[src/rtl/control_unit_types_pkg.sv]
// Decoded instruction operation codes shared by control and fetch logic.
package control_unit_types_pkg;
  typedef enum logic [3:0] {
    OADD  = 4'd0,
    OSUB  = 4'd1,
    OAND  = 4'd2,
    OOR   = 4'd3,
    OBEQ  = 4'd4,
    OBNE  = 4'd5,
    OJ    = 4'd6,
    OHALT = 4'd7
  } opfunc_t;
endpackage

[src/rtl/cpu_types_pkg.sv]
// Shared CPU datapath types: machine word and the BTB line format.
package cpu_types_pkg;
  typedef logic [31:0] word_t;

  localparam int BTB_ENTRIES = 4;
  localparam int BTB_IDX_W   = 2;
  localparam int BTB_TAG_W   = 32 - BTB_IDX_W - 2;

  typedef struct packed {
    logic                 valid;
    logic [BTB_TAG_W-1:0] tag;
    word_t                target;
  } btb_entry_t;
endpackage

[src/rtl/branch_target_buffer.sv]
// Direct-mapped branch target buffer: combinational lookup of the fetch PC,
// written at branch resolution, with same-cycle write/read bypass.
module branch_target_buffer
  import cpu_types_pkg::*;
  import control_unit_types_pkg::*;
#(
  parameter int ENTRIES = BTB_ENTRIES,
  parameter int IDX_W   = BTB_IDX_W
) (
  input  logic             CLK,
  input  logic             nRST,
  input  logic [31:0]      pcif,
  output logic             btb_hit,
  output logic [31:0]      btb_target,
  output logic [IDX_W-1:0] prindex,
  input  logic [31:0]      upd_pc,
  input  logic [31:0]      upd_target,
  input  opfunc_t          opfunc,
  input  logic             ABtaken,
  input  logic             upd_stall,
  input  logic             btb_flush
);
  localparam int TAG_W = 32 - IDX_W - 2;

  btb_entry_t       btb_q [ENTRIES];
  logic [IDX_W-1:0] idx;
  logic [IDX_W-1:0] uidx;
  logic [TAG_W-1:0] tag_in;
  logic [TAG_W-1:0] utag;
  logic             upd_taken;

  assign idx    = pcif[IDX_W+1:2];
  assign tag_in = pcif[31:IDX_W+2];
  assign uidx   = upd_pc[IDX_W+1:2];
  assign utag   = upd_pc[31:IDX_W+2];

  // Not-taken branches never touch the line; direction lives in the predictor.
  assign upd_taken = ((opfunc == OBEQ) || (opfunc == OBNE)) && !upd_stall && ABtaken;

  // Same slice as the predictor's update index, keeping line i and counter i paired.
  assign prindex = idx;

  always_ff @(posedge CLK or negedge nRST) begin
    if (!nRST) begin
      for (int i = 0; i < ENTRIES; i++) btb_q[i] <= '0;
    end else if (btb_flush) begin
      for (int i = 0; i < ENTRIES; i++) btb_q[i].valid <= 1'b0;
    end else if (upd_taken) begin
      btb_q[uidx] <= '{valid: 1'b1, tag: utag, target: upd_target};
    end
  end

  always_comb begin
    btb_hit    = 1'b0;
    btb_target = '0;
    if (upd_taken && !btb_flush && (uidx == idx) && (utag == tag_in)) begin
      btb_hit    = 1'b1;
      btb_target = upd_target;
    end else if (btb_q[idx].valid && (btb_q[idx].tag == tag_in)) begin
      btb_hit    = 1'b1;
      btb_target = btb_q[idx].target;
    end
  end
endmodule

[config.mk]
export PLATFORM = asap7
export DESIGN_NAME = branch_target_buffer
export DESIGN_NICKNAME = d
export VERILOG_FILES = /design/src/rtl/control_unit_types_pkg.sv /design/src/rtl/cpu_types_pkg.sv /design/src/rtl/branch_target_buffer.sv
export SDC_FILE = /design/constraint.sdc
export NUM_CORES = 1
export LEC_CHECK = 0
export BUFFER_PORTS_ARGS = -buffer_cell BUFx2_ASAP7_75t_R
export CAP_MARGIN = 20
export CORE_UTILIZATION = 40
export CORNER = TC
export DETAILED_ROUTE_END_ITERATION = 8
export HOLD_SLACK_MARGIN = 15.0
export SLEW_MARGIN = 20
export SYNTH_ARGS = -nofsm -noshare
export SYNTH_HDL_FRONTEND = slang
export SYNTH_SLANG_ARGS = --single-unit
[constraint.sdc]
# times in ps, capacitances in fF
create_clock -name CLK -period 460 [get_ports CLK]
set_input_delay 46 -clock CLK [delete_from_list [all_inputs] [get_ports CLK]]
set_output_delay 46 -clock CLK [all_outputs]
set_load 5 [all_outputs]
[asap7_excerpts/config.mk]
# Some lines of asap7/config.mk
# A value set with ?= is a default, which the design's own settings replace.
export DONT_USE_CELLS          = *x1p*_ASAP7* *xp*_ASAP7*
export DONT_USE_CELLS          += SDF* ICG*
export IO_PLACER_H             ?= M4
export IO_PLACER_V             ?= M5
export PLACE_DENSITY ?= 0.60
export MIN_ROUTING_LAYER       ?= M2
export MIN_CLK_ROUTING_LAYER   ?= M4
export MAX_ROUTING_LAYER       ?= M7
[asap7_excerpts/tech.lef]
# Some lines of asap7/lef/asap7_tech_1x_201209.lef
LAYER M2
  TYPE ROUTING ;
  DIRECTION HORIZONTAL ;
  WIDTH 0.018 ;
  PITCH 0.045 0.036 ;
END M2
LAYER M3
  TYPE ROUTING ;
  DIRECTION VERTICAL ;
  PITCH 0.036 ;
  WIDTH 0.018 ;
END M3
LAYER M4
  TYPE ROUTING ;
  DIRECTION HORIZONTAL ;
  PITCH 0.048 ;
  WIDTH 0.024 ;
END M4
LAYER M5
  TYPE ROUTING ;
  DIRECTION VERTICAL ;
  PITCH 0.048 ;
  WIDTH 0.024 ;
END M5
LAYER M6
  TYPE ROUTING ;
  DIRECTION HORIZONTAL ;
  PITCH 0.064 ;
  WIDTH 0.032 ;
END M6
LAYER M7
  TYPE ROUTING ;
  DIRECTION VERTICAL ;
  PITCH 0.064 ;
  WIDTH 0.032 ;
  TYPE ROUTING ;
  DIRECTION VERTICAL ;
END M7
# Some lines of asap7/lef/asap7sc7p5t_28_R_1x_220121a.lef
SITE asap7sc7p5t
  CLASS CORE ;
  SIZE 0.054 BY 0.270 ;
END asap7sc7p5t
[asap7_excerpts/setRC.tcl]
# Some lines of asap7/setRC.tcl
# kohm/um and fF/um, for estimates until the routed wires are extracted.
set_layer_rc -layer M2 -resistance 4.62311E-02 -capacitance 1.84542E-01
set_layer_rc -layer M3 -resistance 3.63251E-02 -capacitance 1.53955E-01
set_layer_rc -layer M4 -resistance 2.03083E-02 -capacitance 1.89434E-01
set_layer_rc -layer M5 -resistance 1.93005E-02 -capacitance 1.71593E-01
set_layer_rc -layer M6 -resistance 1.18619E-02 -capacitance 1.76146E-01
set_layer_rc -layer M7 -resistance 1.25311E-02 -capacitance 1.47030E-01
set_wire_rc -signal -resistance 3.23151E-02 -capacitance 1.73323E-01
set_wire_rc -clock -resistance 5.13971E-02 -capacitance 1.44549E-01
[asap7_excerpts/cells.lib]
/* Excerpt of the cell library that the flow read, with its values unchanged. It holds, for a
   selection of cell families, the type with the most instances after synthesis (run 1). It also
   covers part of the worst setup path after layout (run 1). Delay tables are given for some arcs of
   that path, cut to the rows and columns near its slews and loads. Of an arc's conditions, only
   those that set its delay on the path are kept. The other tables are samples, cut to their first
   index points. All files have the units and conditions of the first. Other cells, attributes and
   tables are omitted. */
/* asap7/lib/NLDM/asap7sc7p5t_AO_RVT_TT_nldm_211120.lib.gz */
library (asap7sc7p5t_AO_RVT_TT_nldm_211120) {
  delay_model : table_lookup;
  capacitive_load_unit (1,ff);
  leakage_power_unit : "1pW";
  time_unit : "1ps";
  voltage_unit : "1V";
  nom_temperature : 25;
  nom_voltage : 0.7;
  operating_conditions (PVT_0P7V_25C) {
    process : 1;
    temperature : 25;
    voltage : 0.7;
  }
  lu_table_template (delay_template_7x7_x1) {
    variable_1 : input_net_transition;
    variable_2 : total_output_net_capacitance;
  }
  power_lut_template (power_template_7x7_x1) {
    variable_1 : input_transition_time;
    variable_2 : total_output_net_capacitance;
  }
  cell (AO21x1_ASAP7_75t_R) {
    area : 0.08748;
    leakage_power () {
      value : 121.333;
    }
    pin (Y) {
      direction : output;
      function : "(A1 * A2) + (B)";
      timing () {
        related_pin : "B";
        timing_sense : positive_unate;
        timing_type : combinational;
        when : "(!A1 * A2)";
        cell_fall (delay_template_7x7_x1) {
          index_1 ("5, 10");
          index_2 ("1.44, 2.88");
          values ( \
            "23.8612, 29.1279", \
            "25.1099, 30.3734" \
          );
        }
      }
      internal_power () {
        related_pin : "B";
        when : "(!A1 * !A2)";
        rise_power (power_template_7x7_x1) {
          index_1 ("5, 10");
          index_2 ("0.72, 1.44, 2.88");
          values ( \
            "0.101072, 0.105126, 0.108445", \
            "0.096912, 0.100737, 0.104178" \
          );
        }
      }
    }
    pin (A1) {
      direction : input;
      capacitance : 0.556025;
    }
    pin (A2) {
      direction : input;
      capacitance : 0.57002;
    }
    pin (B) {
      direction : input;
      capacitance : 0.570737;
    }
  }
}
/* asap7/lib/NLDM/asap7sc7p5t_INVBUF_RVT_TT_nldm_220122.lib.gz */
library (asap7sc7p5t_INVBUF_RVT_TT_nldm_211120) {
  lu_table_template (delay_template_7x7_x1) {
    variable_1 : input_net_transition;
    variable_2 : total_output_net_capacitance;
  }
  cell (BUFx3_ASAP7_75t_R) {
    area : 0.08748;
    pin (Y) {
      direction : output;
      function : "A";
      timing () {
        related_pin : "A";
        timing_sense : positive_unate;
        timing_type : combinational;
        cell_rise (delay_template_7x7_x1) {
          index_1 ("10, 20, 40");
          index_2 ("2.88, 5.76");
          values ( \
            "19.5031, 23.7218", \
            "22.7706, 26.961", \
            "28.069, 32.3295" \
          );
        }
      }
    }
    pin (A) {
      direction : input;
      capacitance : 0.62959;
    }
  }
}
/* asap7/lib/NLDM/asap7sc7p5t_OA_RVT_TT_nldm_211120.lib.gz */
library (asap7sc7p5t_OA_RVT_TT_nldm_211120) {
  cell (OA211x2_ASAP7_75t_R) {
    area : 0.11664;
    leakage_power () {
      value : 158.446;
    }
    pin (Y) {
      direction : output;
      function : "(A1 * B * C) + (A2 * B * C)";
    }
    pin (A1) {
      direction : input;
      capacitance : 0.488092;
    }
    pin (A2) {
      direction : input;
      capacitance : 0.516908;
    }
    pin (B) {
      direction : input;
      capacitance : 0.393812;
    }
    pin (C) {
      direction : input;
      capacitance : 0.404454;
    }
  }
}
/* asap7/lib/NLDM/asap7sc7p5t_SEQ_RVT_TT_nldm_220123.lib */
library (asap7sc7p5t_SEQ_RVT_TT_nldm_220123) {
  lu_table_template (delay_template_7x7) {
    variable_1 : input_net_transition;
    variable_2 : total_output_net_capacitance;
  }
  power_lut_template (passive_power_template_7x1) {
    variable_1 : input_transition_time;
  }
  cell (DFFASRHQNx1_ASAP7_75t_R) {
    area : 0.37908;
    leakage_power () {
      value : 288.555;
    }
    pin (QN) {
      direction : output;
      function : "IQN";
      timing () {
        related_pin : "CLK";
        timing_sense : non_unate;
        timing_type : rising_edge;
        cell_fall (delay_template_7x7) {
          index_1 ("5, 10, 20, 40");
          index_2 ("0.72, 1.44, 2.88");
          values ( \
            "52.3163, 58.133, 67.2161", \
            "54.0278, 59.8579, 68.9454", \
            "57.3852, 63.2169, 72.3062", \
            "63.0432, 68.8819, 77.9739" \
          );
        }
      }
    }
    pin (CLK) {
      direction : input;
      capacitance : 0.462899;
      internal_power () {
        when : "(!D * !RESETN * !SETN * !QN)";
        rise_power (passive_power_template_7x1) {
          index_1 ("5, 10, 20");
          values ( \
            "0.267014, 0.264108, 0.259228" \
          );
        }
      }
    }
    pin (D) {
      direction : input;
      capacitance : 0.561679;
    }
    pin (RESETN) {
      direction : input;
      capacitance : 0.73979;
    }
    pin (SETN) {
      direction : input;
      capacitance : 1.07945;
    }
    ff (IQN,IQNN) {
      clear : "!SETN";
      clocked_on : "CLK";
      next_state : "!D";
      preset : "!RESETN";
    }
  }
}
/* asap7/lib/NLDM/asap7sc7p5t_SIMPLE_RVT_TT_nldm_211120.lib.gz */
library (asap7sc7p5t_SIMPLE_RVT_TT_nldm_211120) {
  lu_table_template (delay_template_7x7_x1) {
    variable_1 : input_net_transition;
    variable_2 : total_output_net_capacitance;
  }
  cell (AND2x2_ASAP7_75t_R) {
    area : 0.08748;
    pin (Y) {
      direction : output;
      function : "(A * B)";
      timing () {
        related_pin : "A";
        timing_sense : positive_unate;
        timing_type : combinational;
        cell_fall (delay_template_7x7_x1) {
          index_1 ("20, 40");
          index_2 ("1.44, 2.88, 5.76");
          values ( \
            "25.4196, 28.5315, 33.8085", \
            "32.0602, 35.2617, 40.5906" \
          );
        }
      }
    }
    pin (A) {
      direction : input;
      capacitance : 0.483326;
    }
    pin (B) {
      direction : input;
      capacitance : 0.526322;
    }
  }
  cell (NOR2x1_ASAP7_75t_R) {
    area : 0.08748;
    leakage_power () {
      value : 82.0628;
    }
    pin (Y) {
      direction : output;
      function : "(!A * !B)";
    }
    pin (A) {
      direction : input;
      capacitance : 1.00136;
    }
    pin (B) {
      direction : input;
      capacitance : 1.01718;
    }
  }
}
* The excerpt's cells in the synthesized netlist (run 1)
Cells by type:
- AO21x1 | count 277, total area 24.232 um2
- DFFASRHQNx1 | count 244, total area 92.496 um2
- NOR2x1 | count 164, total area 14.347 um2
- OA211x2 | count 118, total area 13.764 um2
- AND2x2 | count 48, total area 4.199 um2
- BUFx3 | count 6, total area 0.525 um2
- types not in the excerpt (32) | count 586, total area 52.065 um2
- total | count 1443, total area 201.627 um2

* Cell delays on the worst setup path of the routed design (run 1)
Extracted parasitics: loads include the wires, and delays are computed at the effective capacitance, not at the whole load.
Launch: path kind flip-flop to output port, clock arrival at the launching flip-flop 85.2 ps
Arcs:
- DFFASRHQNx1 | pins CLK->QN, edge in and out rise->fall, input wire delay 0.0 ps, input slew 14.1 ps, fanout 2, output load 1.42 fF, arc delay 61.0 ps, arrival at the output 146.2 ps
- AND2x2 | pins A->Y, edge in and out fall->fall, input wire delay 0.1 ps, input slew 27.3 ps, fanout 1, output load 0.67 fF, arc delay 26.1 ps, arrival at the output 172.5 ps
- AO21x1 | pins B->Y, edge in and out fall->fall, input wire delay 0.0 ps, input slew 7.9 ps, fanout 2, output load 2.05 fF, arc delay 26.7 ps, arrival at the output 199.3 ps
- AO22x1 | pins A1->Y, edge in and out fall->fall, input wire delay 0.2 ps, input slew 19.3 ps, fanout 1, output load 0.66 fF, arc delay 28.8 ps, arrival at the output 228.2 ps
- OR5x1 | pins B->Y, edge in and out fall->fall, input wire delay 0.1 ps, input slew 10.7 ps, fanout 1, output load 1.70 fF, arc delay 47.2 ps, arrival at the output 275.5 ps
- NOR3x1 | pins A->Y, edge in and out fall->rise, input wire delay 0.3 ps, input slew 23.9 ps, fanout 1, output load 1.12 fF, arc delay 15.5 ps, arrival at the output 291.3 ps
- AND5x2 | pins A->Y, edge in and out rise->rise, input wire delay 0.1 ps, input slew 20.5 ps, fanout 5, output load 9.55 fF, arc delay 51.1 ps, arrival at the output 342.5 ps
- BUFx4f | pins A->Y, edge in and out rise->rise, input wire delay 3.8 ps, input slew 57.0 ps, fanout 9, output load 6.76 fF, arc delay 33.4 ps, arrival at the output 379.6 ps
- AO32x1 | pins A2->Y, edge in and out rise->rise, input wire delay 0.3 ps, input slew 21.1 ps, fanout 1, output load 1.35 fF, arc delay 29.6 ps, arrival at the output 409.6 ps
- BUFx3 | pins A->Y, edge in and out rise->rise, input wire delay 0.3 ps, input slew 20.2 ps, fanout 1, output load 5.33 fF, arc delay 26.1 ps, arrival at the output 435.9 ps
At the end point: data arrival time 436.5 ps, required time 414.0 ps, setup slack -22.5 ps

==> flow_summary.json, run 1 <==
{
  "status": "finished with violations",
  "violations": "negative setup slack",
  "cts_tree": "built",
  "clkPwrFrac_pct": 34.1,
  "ys.flop_type": "DFFASRHQNx1",
  "synth_area_per_cell_sq_um": 0.140,
  "crit_chain": "AND2x2, AO21x1, AO22x1, OR5x1, NOR3x1, AND5x2, BUFx4f, AO32x1, BUFx3",
  "cpPeakStageDelay_ps": 61,
  "seqPwrFrac_pct": 42.9,
  "overflow": 0,
  "post-place-ws_ps": 7.92,
  "r2r_start": "btb_q[107]",
  "regMostFlops": "btb_q",
  "finalMaxSlewViolations": 0,
  "cpMaxStageDelayCell": "DFFASRHQNx1",
  "dp_hpwl_um": 3330,
  "fin_ws_ps": -22.5,
  "synthArstFlopShare_pct": 100,
  "worstHoldPathType": "in -> reg",
  "routed_wl_um": 5350,
  "post-route-period-util_pct": 105,
  "ys_ff_latch": 244,
  "cts_buffers": 16,
  "power.switching_w": 0.000446,
  "via_count": 15800,
  "largest_reg_flops": 244,
  "setup_viol": 33,
  "ys_seq_area_share_pct": 45.9,
  "grt_util_all_layers_pct": 10.7,
  "yosys_warnings": 1,
  "start_util_pct": 40.6,
  "antenna_left": 0,
  "timing.rr.end": "btb_q[107]",
  "finalHoldViolations": 0,
  "final_util_pct": 49.0,
  "first_iter_violations": 454,
  "viasPerCell": 7.47,
  "die_h_um": 24.5,
  "drc": 0,
  "grt_max_degree": 97,
  "critPathMaxFanout": 9,
  "reg.largest.list": "btb_q (244)",
  "io_pins": 140,
  "hp-start": "upd_pc[22]",
  "leakage_nw": 185,
  "h-tree-depth": 1,
  "post_drt_wl_per_cell_um": 2.53,
  "area_growth_syn_to_layout_pct": 20.7,
  "die_x_um": 24.5,
  "fin_skew_ps": 0,
  "rsz0062_at_grt": "true",
  "grt_pass1_wl_um": 8120,
  "power_density_nw_per_um2": 6290,
  "clk_pin_slew_ps": 18,
  "drv_cap": 0,
  "p_comb_share_pct": 23.0,
  "worst_slew_pin_slew_ps": 318,
  "end_kind": "output port",
  "postSynthCellCount": 1443,
  "gp_congestion": 0.572,
  "syn_area_sq_um": 202,
  "maxSlewHeadroom_pct": 0.749,
  "cts.sinks": 244,
  "cts_root_buffer": "BUFx8",
  "fillers": 2584,
  "internal_power_w": 0.00108,
  "ys_types": 38,
  "clockBufferDepth": 3,
  "r2r_cells": 3,
  "fmax_mhz": 2070,
  "grt_pass1_vias": 14300,
  "dieArea_sq_um": 598,
  "hold_depth": 4,
  "num-nets-final": 2042,
  "min_to": "btb_q[172]",
  "port_buffers": 134,
  "rows": 82,
  "start_kind": "register",
  "diodes": 0,
  "r2r_setup_slack_ps": 322,
  "fp.coreArea_sq_um": 496,
  "switching_share_pct": 29.2,
  "crit_required_ps": 414,
  "drive_gt1_share_pct": 30.5,
  "first_pass_iters": 6,
  "clk_latency_ps": 84,
  "min_period_ps": 482,
  "ir_worst_vdd_uv": 2630,
  "crit_arrival_ps": 437,
  "critical_path_class": "reg -> out"
}
==> cell usage after synthesis, drive strengths merged, types with 2 or more instances <==
| cell | instances | area share, % |
|---|---|---|
| AND2 | 48 | 2.1 |
| AND3 | 92 | 4.0 |
| AND4 | 3 | 0.15 |
| AND5 | 6 | 0.61 |
| AO21 | 277 | 12 |
| AO22 | 12 | 0.78 |
| AO221 | 2 | 0.14 |
| AO32 | 33 | 1.9 |
| AOI21 | 10 | 0.58 |
| AOI211 | 3 | 0.26 |
| AOI22 | 3 | 0.22 |
| BUF | 120 | 4.8 |
| DFFASRHQN | 244 | 46 |
| INV | 119 | 2.6 |
| NAND2 | 89 | 3.9 |
| NAND3 | 4 | 0.32 |
| NOR2 | 164 | 7.1 |
| NOR3 | 2 | 0.16 |
| OA21 | 7 | 0.35 |
| OA211 | 118 | 6.8 |
| OA22 | 2 | 0.14 |
| OAI21 | 6 | 0.35 |
| OAI22 | 14 | 1.0 |
| OR2 | 5 | 0.22 |
| OR3 | 23 | 1.0 |
| OR4 | 7 | 0.35 |
| OR5 | 4 | 0.23 |
| XNOR2 | 14 | 1.1 |
| XOR2 | 10 | 0.80 |
==> timing repair <==
action,CTS,global route
cloned,3,0
pin swaps,42,9
endpoints found under the setup margin,33,33
hold buffers,148,0
endpoints found under the hold margin,307,0
setup buffers,7,7
==> cell usage in the layout (no fill, tap or decap), types with 2 or more instances in the layout <==
cell type    Yosys  layout
NOR3x1           2       2
INVx1          118     117
BUFx16f          0      14
AO22x1          12      12
OA21x2           7       7
BUFx2          104     249
OR3x1           22      22
TIEHIx1          1     244
AOI21x1         10      10
INVx2            1       2
XNOR2x2         14      14
OAI21x1          6       6
AO32x1          33      33
NAND3x1          4       4
BUFx3            6      75
OR4x1            7       7
AND2x2          48      48
NOR2x1         164     164
AOI211x1         3       3
BUFx8            0       5
AND5x1           3       2
BUFx10           0       6
OAI22x1         14      14
OA22x2           2       2
AND3x1          92      92
OR5x1            4       4
BUFx6f           4      27
BUFx4f           4       2
DFFASRHQNx1    244     244
AND5x2           3       4
XOR2x2          10      10
AO21x1         277     276
INVx4            0       2
AOI22x1          3       3
OR2x2            5       5
OA211x2        118     118
AND4x1           3       3
NAND2x1         89      89
AO221x1          2       2
==> layer usage <==
layer / routed length, um / global-route usage, %
M7: 0 / 0
M4: 523 / 2.26
M3: 2630 / 22.2
M6: 0 / 0
M5: 120 / 1.49
M2: 2070 / 26.3
==> power groups by stage <==
stage	combinational [W]	sequential (W)	clock (W)
floorplan	0.000252	0.000664	0
global placement	0.000316	0.000669	0
detailed placement	0.000317	0.000669	0
CTS	0.000346	0.000658	0.000526
global route	0.000368	0.000660	0.000544
finish	0.000351	0.000657	0.000522
==> kinds of logic after synthesis <==
| family | synth area share (%) |
|---|---|
| buf+inv | 7.39 |
| compound gates | 24.7 |
| simple gates | 20.1 |
| other cells | 0.0217 |
| flops | 45.9 |
| xor+xnor | 1.91 |
==> critical path, delay by kind of cell, from the launching register on <==
| family | cells | cell delay, ps |
|---|---|---|
| compound gates | 3 | 85 |
| buf+inv | 2 | 60 |
| flops | 1 | 61 |
| simple gates | 4 | 140 |
==> final cells by class <==
| cell class | count | area (sq um) | area share (%) |
|---|---|---|---|
| clock inverter | 2 | 0.175 | 0.0719 |
| tap | 164 | 4.78 | 1.97 |
| inverter | 119 | 5.23 | 2.15 |
| timing repair buffer | 353 | 29.2 | 12.0 |
| sequential | 244 | 92.5 | 38.0 |
| tie | 244 | 10.7 | 4.39 |
| multi-input combinational | 959 | 94.4 | 38.8 |
| clock buffer | 26 | 6.43 | 2.64 |
==> worst max path at each step <==
| stage | start | to | slack (ps) |
|---|---|---|---|
| final | btb_q[40] | btb_target[29] | -22 |
| after detailed placement | pcif[3] | btb_target[29] | 8 |
| after global placement | pcif[3] | btb_target[29] | 9 |
| after CTS | btb_q[32] | btb_target[29] | -22 |
| after global routing | btb_q[32] | btb_target[29] | -33 |
| after floorplan | pcif[3] | btb_target[0] | 71 |
==> metrics by stage <==
step | std cells | power (W) | hold WS, ps | TNS [ps] | instance area, sq um
6_report | 2111 | 0.00153 | 17.1 | -609 | 243
5_1_grt | 2111 | 0.00157 | 15.5 | -990 | 243
4_1_cts | 2104 | 0.00153 | 15.1 | -633 | 243
3_5_place_dp | 1918 | 0.000986 | 56.9 | 0 | 223
3_3_place_gp | 1918 | 0.000984 | 57.1 | 0 | 223
2_1_floorplan | 1686 | 0.000916 | 24.8 | 0 | 212
Power figures use the tool's default switching activity.
==> run 2, diff against run 1 <==
--- a/config.mk
+++ b/config.mk
@@ -11,6 +11,7 @@
 export CORNER = TC
 export DETAILED_ROUTE_END_ITERATION = 8
 export HOLD_SLACK_MARGIN = 15.0
+export SKIP_CTS_REPAIR_TIMING = 1
 export SLEW_MARGIN = 20
 export SYNTH_ARGS = -nofsm -noshare
 export SYNTH_HDL_FRONTEND = slang
==> constraint.sdc (replaced) <==
# times in ps, capacitances in fF
create_clock -name CLK -period 460 [get_ports CLK]
set_input_delay 69 -clock CLK [delete_from_list [all_inputs] [get_ports CLK]]
set_output_delay 69 -clock CLK [all_outputs]
set_load 5 [all_outputs]
==> run 2 against run 1 <==
Die area is the same; the run still ends with negative setup slack unresolved; count of clock-buffer cells in the layout shrank 4; clock skew is the same; final cell count shrank 2.4%; non-clock buffer count shrank 48; sequential power is essentially flat; clock power shrank 10%; core utilization shrank 0.61 points; critical path type unchanged; largest power group unchanged; first-iteration DRC count grew 1.5%; critical endpoint unchanged; worst setup slack lost 25 ps; register-to-register slack is essentially flat.
==> flow_summary.json, run 2 (same netlist as run 1, synthesis figures left out) <==
{
  "status": "finished with violations",
  "violations": "negative setup slack",
  "viasPerCell": 7.52,
  "critical_path_class": "reg -> out",
  "regMostFlops": "btb_q",
  "final_common_cell": "AO21x1",
  "fmax_mhz": 1970,
  "worst_slew_pin_slew_ps": 194,
  "overflow": 0,
  "timing.rr.end": "btb_q[99]",
  "grt_max_degree": 69,
  "dp_hpwl_um": 3390,
  "fp.coreArea_sq_um": 496,
  "maxSlewHeadroom_pct": 39.4,
  "r2r_setup_slack_ps": 321,
  "rsz0062_at_grt": "true",
  "fillers": 2576,
  "h-tree-depth": 1,
  "power_density_nw_per_um2": 6120,
  "drc": 0,
  "die_x_um": 24.5,
  "largest_reg_flops": 244,
  "finalMaxSlewViolations": 0,
  "first_pass_iters": 4,
  "critPathMaxFanout": 6,
  "clockBufferDepth": 3,
  "cts_tree": "built",
  "start_util_pct": 40.6,
  "clk_latency_ps": 84,
  "diodes": 0,
  "totalPowerFinal_w": 0.00147,
  "worst_hold_slack_ps": 13.4,
  "start_kind": "register",
  "grt_pass1_vias": 13500,
  "port_buffers": 134,
  "antenna_left": 0,
  "via_count": 15500,
  "min_period_ps": 508,
  "ir_worst_vdd_uv": 2980,
  "post_drt_wl_per_cell_um": 2.50,
  "worstHoldPathType": "in -> async",
  "r2r_cells": 3,
  "drive_gt1_share_pct": 28.7,
  "rows": 82,
  "grt_pass1_wl_um": 7660,
  "gp_congestion": 0.571,
  "clk_pin_slew_ps": 17,
  "io_pins": 140,
  "post-route-period-util_pct": 110,
  "setup_viol": 33,
  "fin_ws_ps": -47.8,
  "r2r_start": "btb_q[99]",
  "crit_arrival_ps": 439,
  "end_kind": "output port",
  "cts_buffers": 15,
  "area_growth_syn_to_layout_pct": 19.2,
  "dieArea_sq_um": 598,
  "cts_root_buffer": "BUFx8",
  "cts.sinks": 244,
  "drv_cap": 0,
  "num-nets-final": 1993,
  "reg.largest.list": "btb_q (244)",
  "leakage_nw": 184,
  "first_iter_violations": 461,
  "most-common-layout-cells": "275 x AO21x1, 244 x DFFASRHQNx1, 244 x TIEHIx1",
  "fin_skew_ps": 0,
  "routed_wl_um": 5160,
  "finalHoldViolations": 0,
  "final_util_pct": 48.4,
  "die_h_um": 24.5,
  "grt_util_all_layers_pct": 10.1,
  "crit_required_ps": 391
}
==> run 2: changes by cell type in the layout (fill, tap and decap cells not counted), sizes merged <==
cell / delta
INV: +2
BUF: -52
==> run 2: worst max-delay path by stage <==
stage / start / endpoint / slack, ps / depth (start not counted)
after floorplan: pcif[3] / btb_target[0] / 25 / 11
after global placement: pcif[3] / btb_target[29] / -31 / 12
after CTS: btb_q[119] / btb_target[14] / -58 / 9
after detailed placement: pcif[3] / btb_target[14] / -33 / 12
after global routing: btb_q[50] / btb_target[29] / -61 / 9
final: btb_q[107] / btb_target[29] / -48 / 9
==> run 2: report_power, final <==
group | switching, W | internal, W | total [W]
logic | 0.000164 | 0.000181 | 0.000345
clock network | 0.000227 | 0.000242 | 0.000470
registers | 0.0000488 | 0.000608 | 0.000657
==> run 2: area by class of cell <==
type	count	area [sq um]	share of cell area, %
multi-input cells	959	94.4	39.3
inverters	119	5.23	2.18
well taps	164	4.78	1.99
clock buffers	22	5.29	2.20
tie cells	244	10.7	4.44
clock inverters	4	0.423	0.176
flip-flops and latches	244	92.5	38.5
repair buffers	305	27.0	11.2
==> run 2: stage by stage <==
stage	std cells	cell area [sq um]	setup TNS [ps]	setup slack, ps
final	2061	240	-1520	-47.8
after global routing	2061	240	-1919	-61.3
after CTS	1999	234	-1755	-57.9
after detailed placement	1973	229	-940	-33.0
after global placement	1973	229	-872	-30.8
after floorplan	1686	212	0	25.2
==> run 2: worst max-delay path, stage by stage, from the launching register on <==
cell         delay (ps)
DFFASRHQNx1          66
NAND2x1              12
OA211x2              39
OAI21x1              15
AND5x1               45
AND5x2               36
AND5x2               52
BUFx6f               30
AO32x1               27
BUFx3                25
==> run 2: per-layer routing <==
metal	GRT usage, %	wire length [um]	vias up
M7	0	0	-
M6	0	0	0
M5	1.67	112	0
M4	1.91	524	95
M3	20.6	2550	979
M2	25.2	1970	8791
M1	-	-	5624
==> run 3, diff against run 2 <==
--- a/config.mk
+++ b/config.mk
@@ -11,7 +11,6 @@
 export CORNER = TC
 export DETAILED_ROUTE_END_ITERATION = 8
 export HOLD_SLACK_MARGIN = 15.0
-export SKIP_CTS_REPAIR_TIMING = 1
 export SLEW_MARGIN = 20
 export SYNTH_ARGS = -nofsm -noshare
 export SYNTH_HDL_FRONTEND = slang
==> run 3 against run 2 <==
The flow still finishes with violations (negative setup slack); total power about the same; first-iteration DRC count fell by 13%; sequential power hardly changed; fmax fell by 0.52%; critical endpoint unchanged; global-route usage is 0.17 points higher; non-clock buffer count grew 3; core utilization about the same; clock skew stayed put; wire length is essentially flat; critical path type unchanged; combinational power about the same.
==> flow_summary.json, run 3 (same netlist as run 1, synthesis figures left out) <==
{
  "status": "finished with violations",
  "post-route-period-util_pct": 111,
  "rows": 82,
  "h-tree-depth": 1,
  "wl_m2_um": 1970,
  "clk_pin_slew_ps": 17,
  "m3_length_um": 2540,
  "m4WireLength_um": 525,
  "crit_chain": "NAND2x1, OA211x2, OAI21x1, AND5x1, AND5x2, AND5x2, BUFx6f, AO32x1, BUFx3",
  "maxSlewHeadroom_pct": 37.0,
  "crit_required_ps": 391,
  "die_h_um": 24.5,
  "cts_tree": "built",
  "totalPowerFinal_w": 0.00147,
  "cts_buffers": 15,
  "hp-start": "btb_flush",
  "cp_num_buf_inv": 2,
  "finalMaxSlewViolations": 0,
  "gp_congestion": 0.571,
  "routed_wl_um": 5160,
  "grt_max_degree": 69,
  "post_drt_wl_per_cell_um": 2.50,
  "min_period_ps": 510,
  "clockBufferDepth": 3,
  "crit_arrival_ps": 441,
  "via_count": 15400,
  "start_util_pct": 40.6,
  "path_common_cell": "AND5x2",
  "fmax_mhz": 1960,
  "dieArea_sq_um": 598,
  "cts.sinks": 244,
  "setup_tns_ps": -1536,
  "fp.coreArea_sq_um": 496,
  "drv_cap": 0,
  "area_growth_syn_to_layout_pct": 19.3,
  "r2r_start": "btb_q[119]",
  "drive_gt1_share_pct": 28.8,
  "ir_worst_vdd_uv": 2990,
  "violations": "negative setup slack",
  "regMostFlops": "btb_q",
  "cts_root_buffer": "BUFx8",
  "clk_latency_ps": 84,
  "largest_reg_flops": 244,
  "first_pass_iters": 4,
  "die_x_um": 24.5,
  "grt_pass1_wl_um": 7780,
  "leakage_nw": 184,
  "critPathMaxFanout": 6,
  "grt_util_all_layers_pct": 10.3,
  "fin_skew_ps": 0,
  "grt_pass1_vias": 13800,
  "setup_viol": 33,
  "grt.m2_usage_pct": 25.5,
  "viasPerCell": 7.48,
  "fillers": 2567,
  "dp_hpwl_um": 3390,
  "fin_ws_ps": -50.5,
  "power_density_nw_per_um2": 6120,
  "grt_use_m3_pct": 21.1,
  "critical_path_class": "reg -> out",
  "end_kind": "output port",
  "rsz0062_at_grt": "true",
  "critPathTopFamily": "simple AND/OR/NAND/NOR gates",
  "num-nets-final": 1996,
  "worst_slew_pin_slew_ps": 202,
  "overflow": 0,
  "use_m4_pct": 1.90,
  "cpPeakStageDelay_ps": 66,
  "io_pins": 140,
  "top_usage_layer": "M2",
  "worstHoldPathType": "in -> reg",
  "r2r_setup_slack_ps": 314,
  "start_kind": "register",
  "reg.largest.list": "btb_q (244)",
  "antenna_left": 0,
  "final_common_cell": "AO21x1",
  "finalHoldViolations": 0,
  "register_area_sq_um": 92.5,
  "drc": 0,
  "cpMaxStageDelayCell": "DFFASRHQNx1",
  "most-common-layout-cells": "275 x AO21x1, 244 x DFFASRHQNx1, 244 x TIEHIx1",
  "multiInputGateArea_sq_um": 94.4,
  "crit_start": "btb_q[107]",
  "diodes": 0,
  "port_buffers": 134,
  "first_iter_violations": 403
}
run 3: metrics by stage:
stage | area (sq um) | cells | setup WS (ps) | utilization (%) | hold WS, ps
finish | 241 | 2064 | -50.5 | 48.5 | 22.1
CTS | 239 | 2053 | -50.6 | 48.2 | 20.6
global route | 241 | 2064 | -59.6 | 48.5 | 19.2
global placement | 229 | 1973 | -30.8 | 46.1 | 56.3
floorplan | 212 | 1686 | 25.2 | - | 47.8
detailed placement | 229 | 1973 | -33.0 | 46.1 | 57.1
run 3: power breakdown:
group	switching (W)	internal, W
clock network	0.000227	0.000242
logic	0.000164	0.000182
registers	0.0000488	0.000608
total	0.000440	0.00103
run 3: worst paths after layout:
check,to,cells after the start
setup / recovery,btb_target[29],9
setup reg to reg,btb_q[119],4
min in group asynchronous,btb_q[60],4
hold / removal,btb_q[60],3
hold reg to reg,btb_q[121],1
max in group asynchronous,btb_q[92],5
run 3: metal layers:
metal | up-vias | share of wire (%)
M3 | 965 | 49
M4 | 94 | 10
M2 | 8756 | 38
M6 | 0 | 0
M5 | 0 | 2.3
M1 | 5630 | -
M7 | - | 0
run 3: timing repair:
action                                  4_1_cts  5_1_grt
cloned                                        2        2
hold buffers                                 48        0
pin swaps                                    31       13
endpoints found under the setup margin       33       33
endpoints found under the hold margin       160        0
setup buffers                                 4        9
gates resized for setup                      43        5
run 3: area by class of cell:
type	count	share of cell area, %
sequential	244	38.5
tap	164	1.99
timing repair buffer	308	11.3
multi-input combinational	959	39.2
inverter	119	2.18
tie	244	4.44
clock buffer	22	2.20
clock inverter	4	0.176
run 3: worst reg2reg max path: stages, from the launching register on:
cell	delay (ps)
DFFASRHQNx1	60
BUFx3	23
BUFx3	17
NOR2x1	10
AO21x1	20
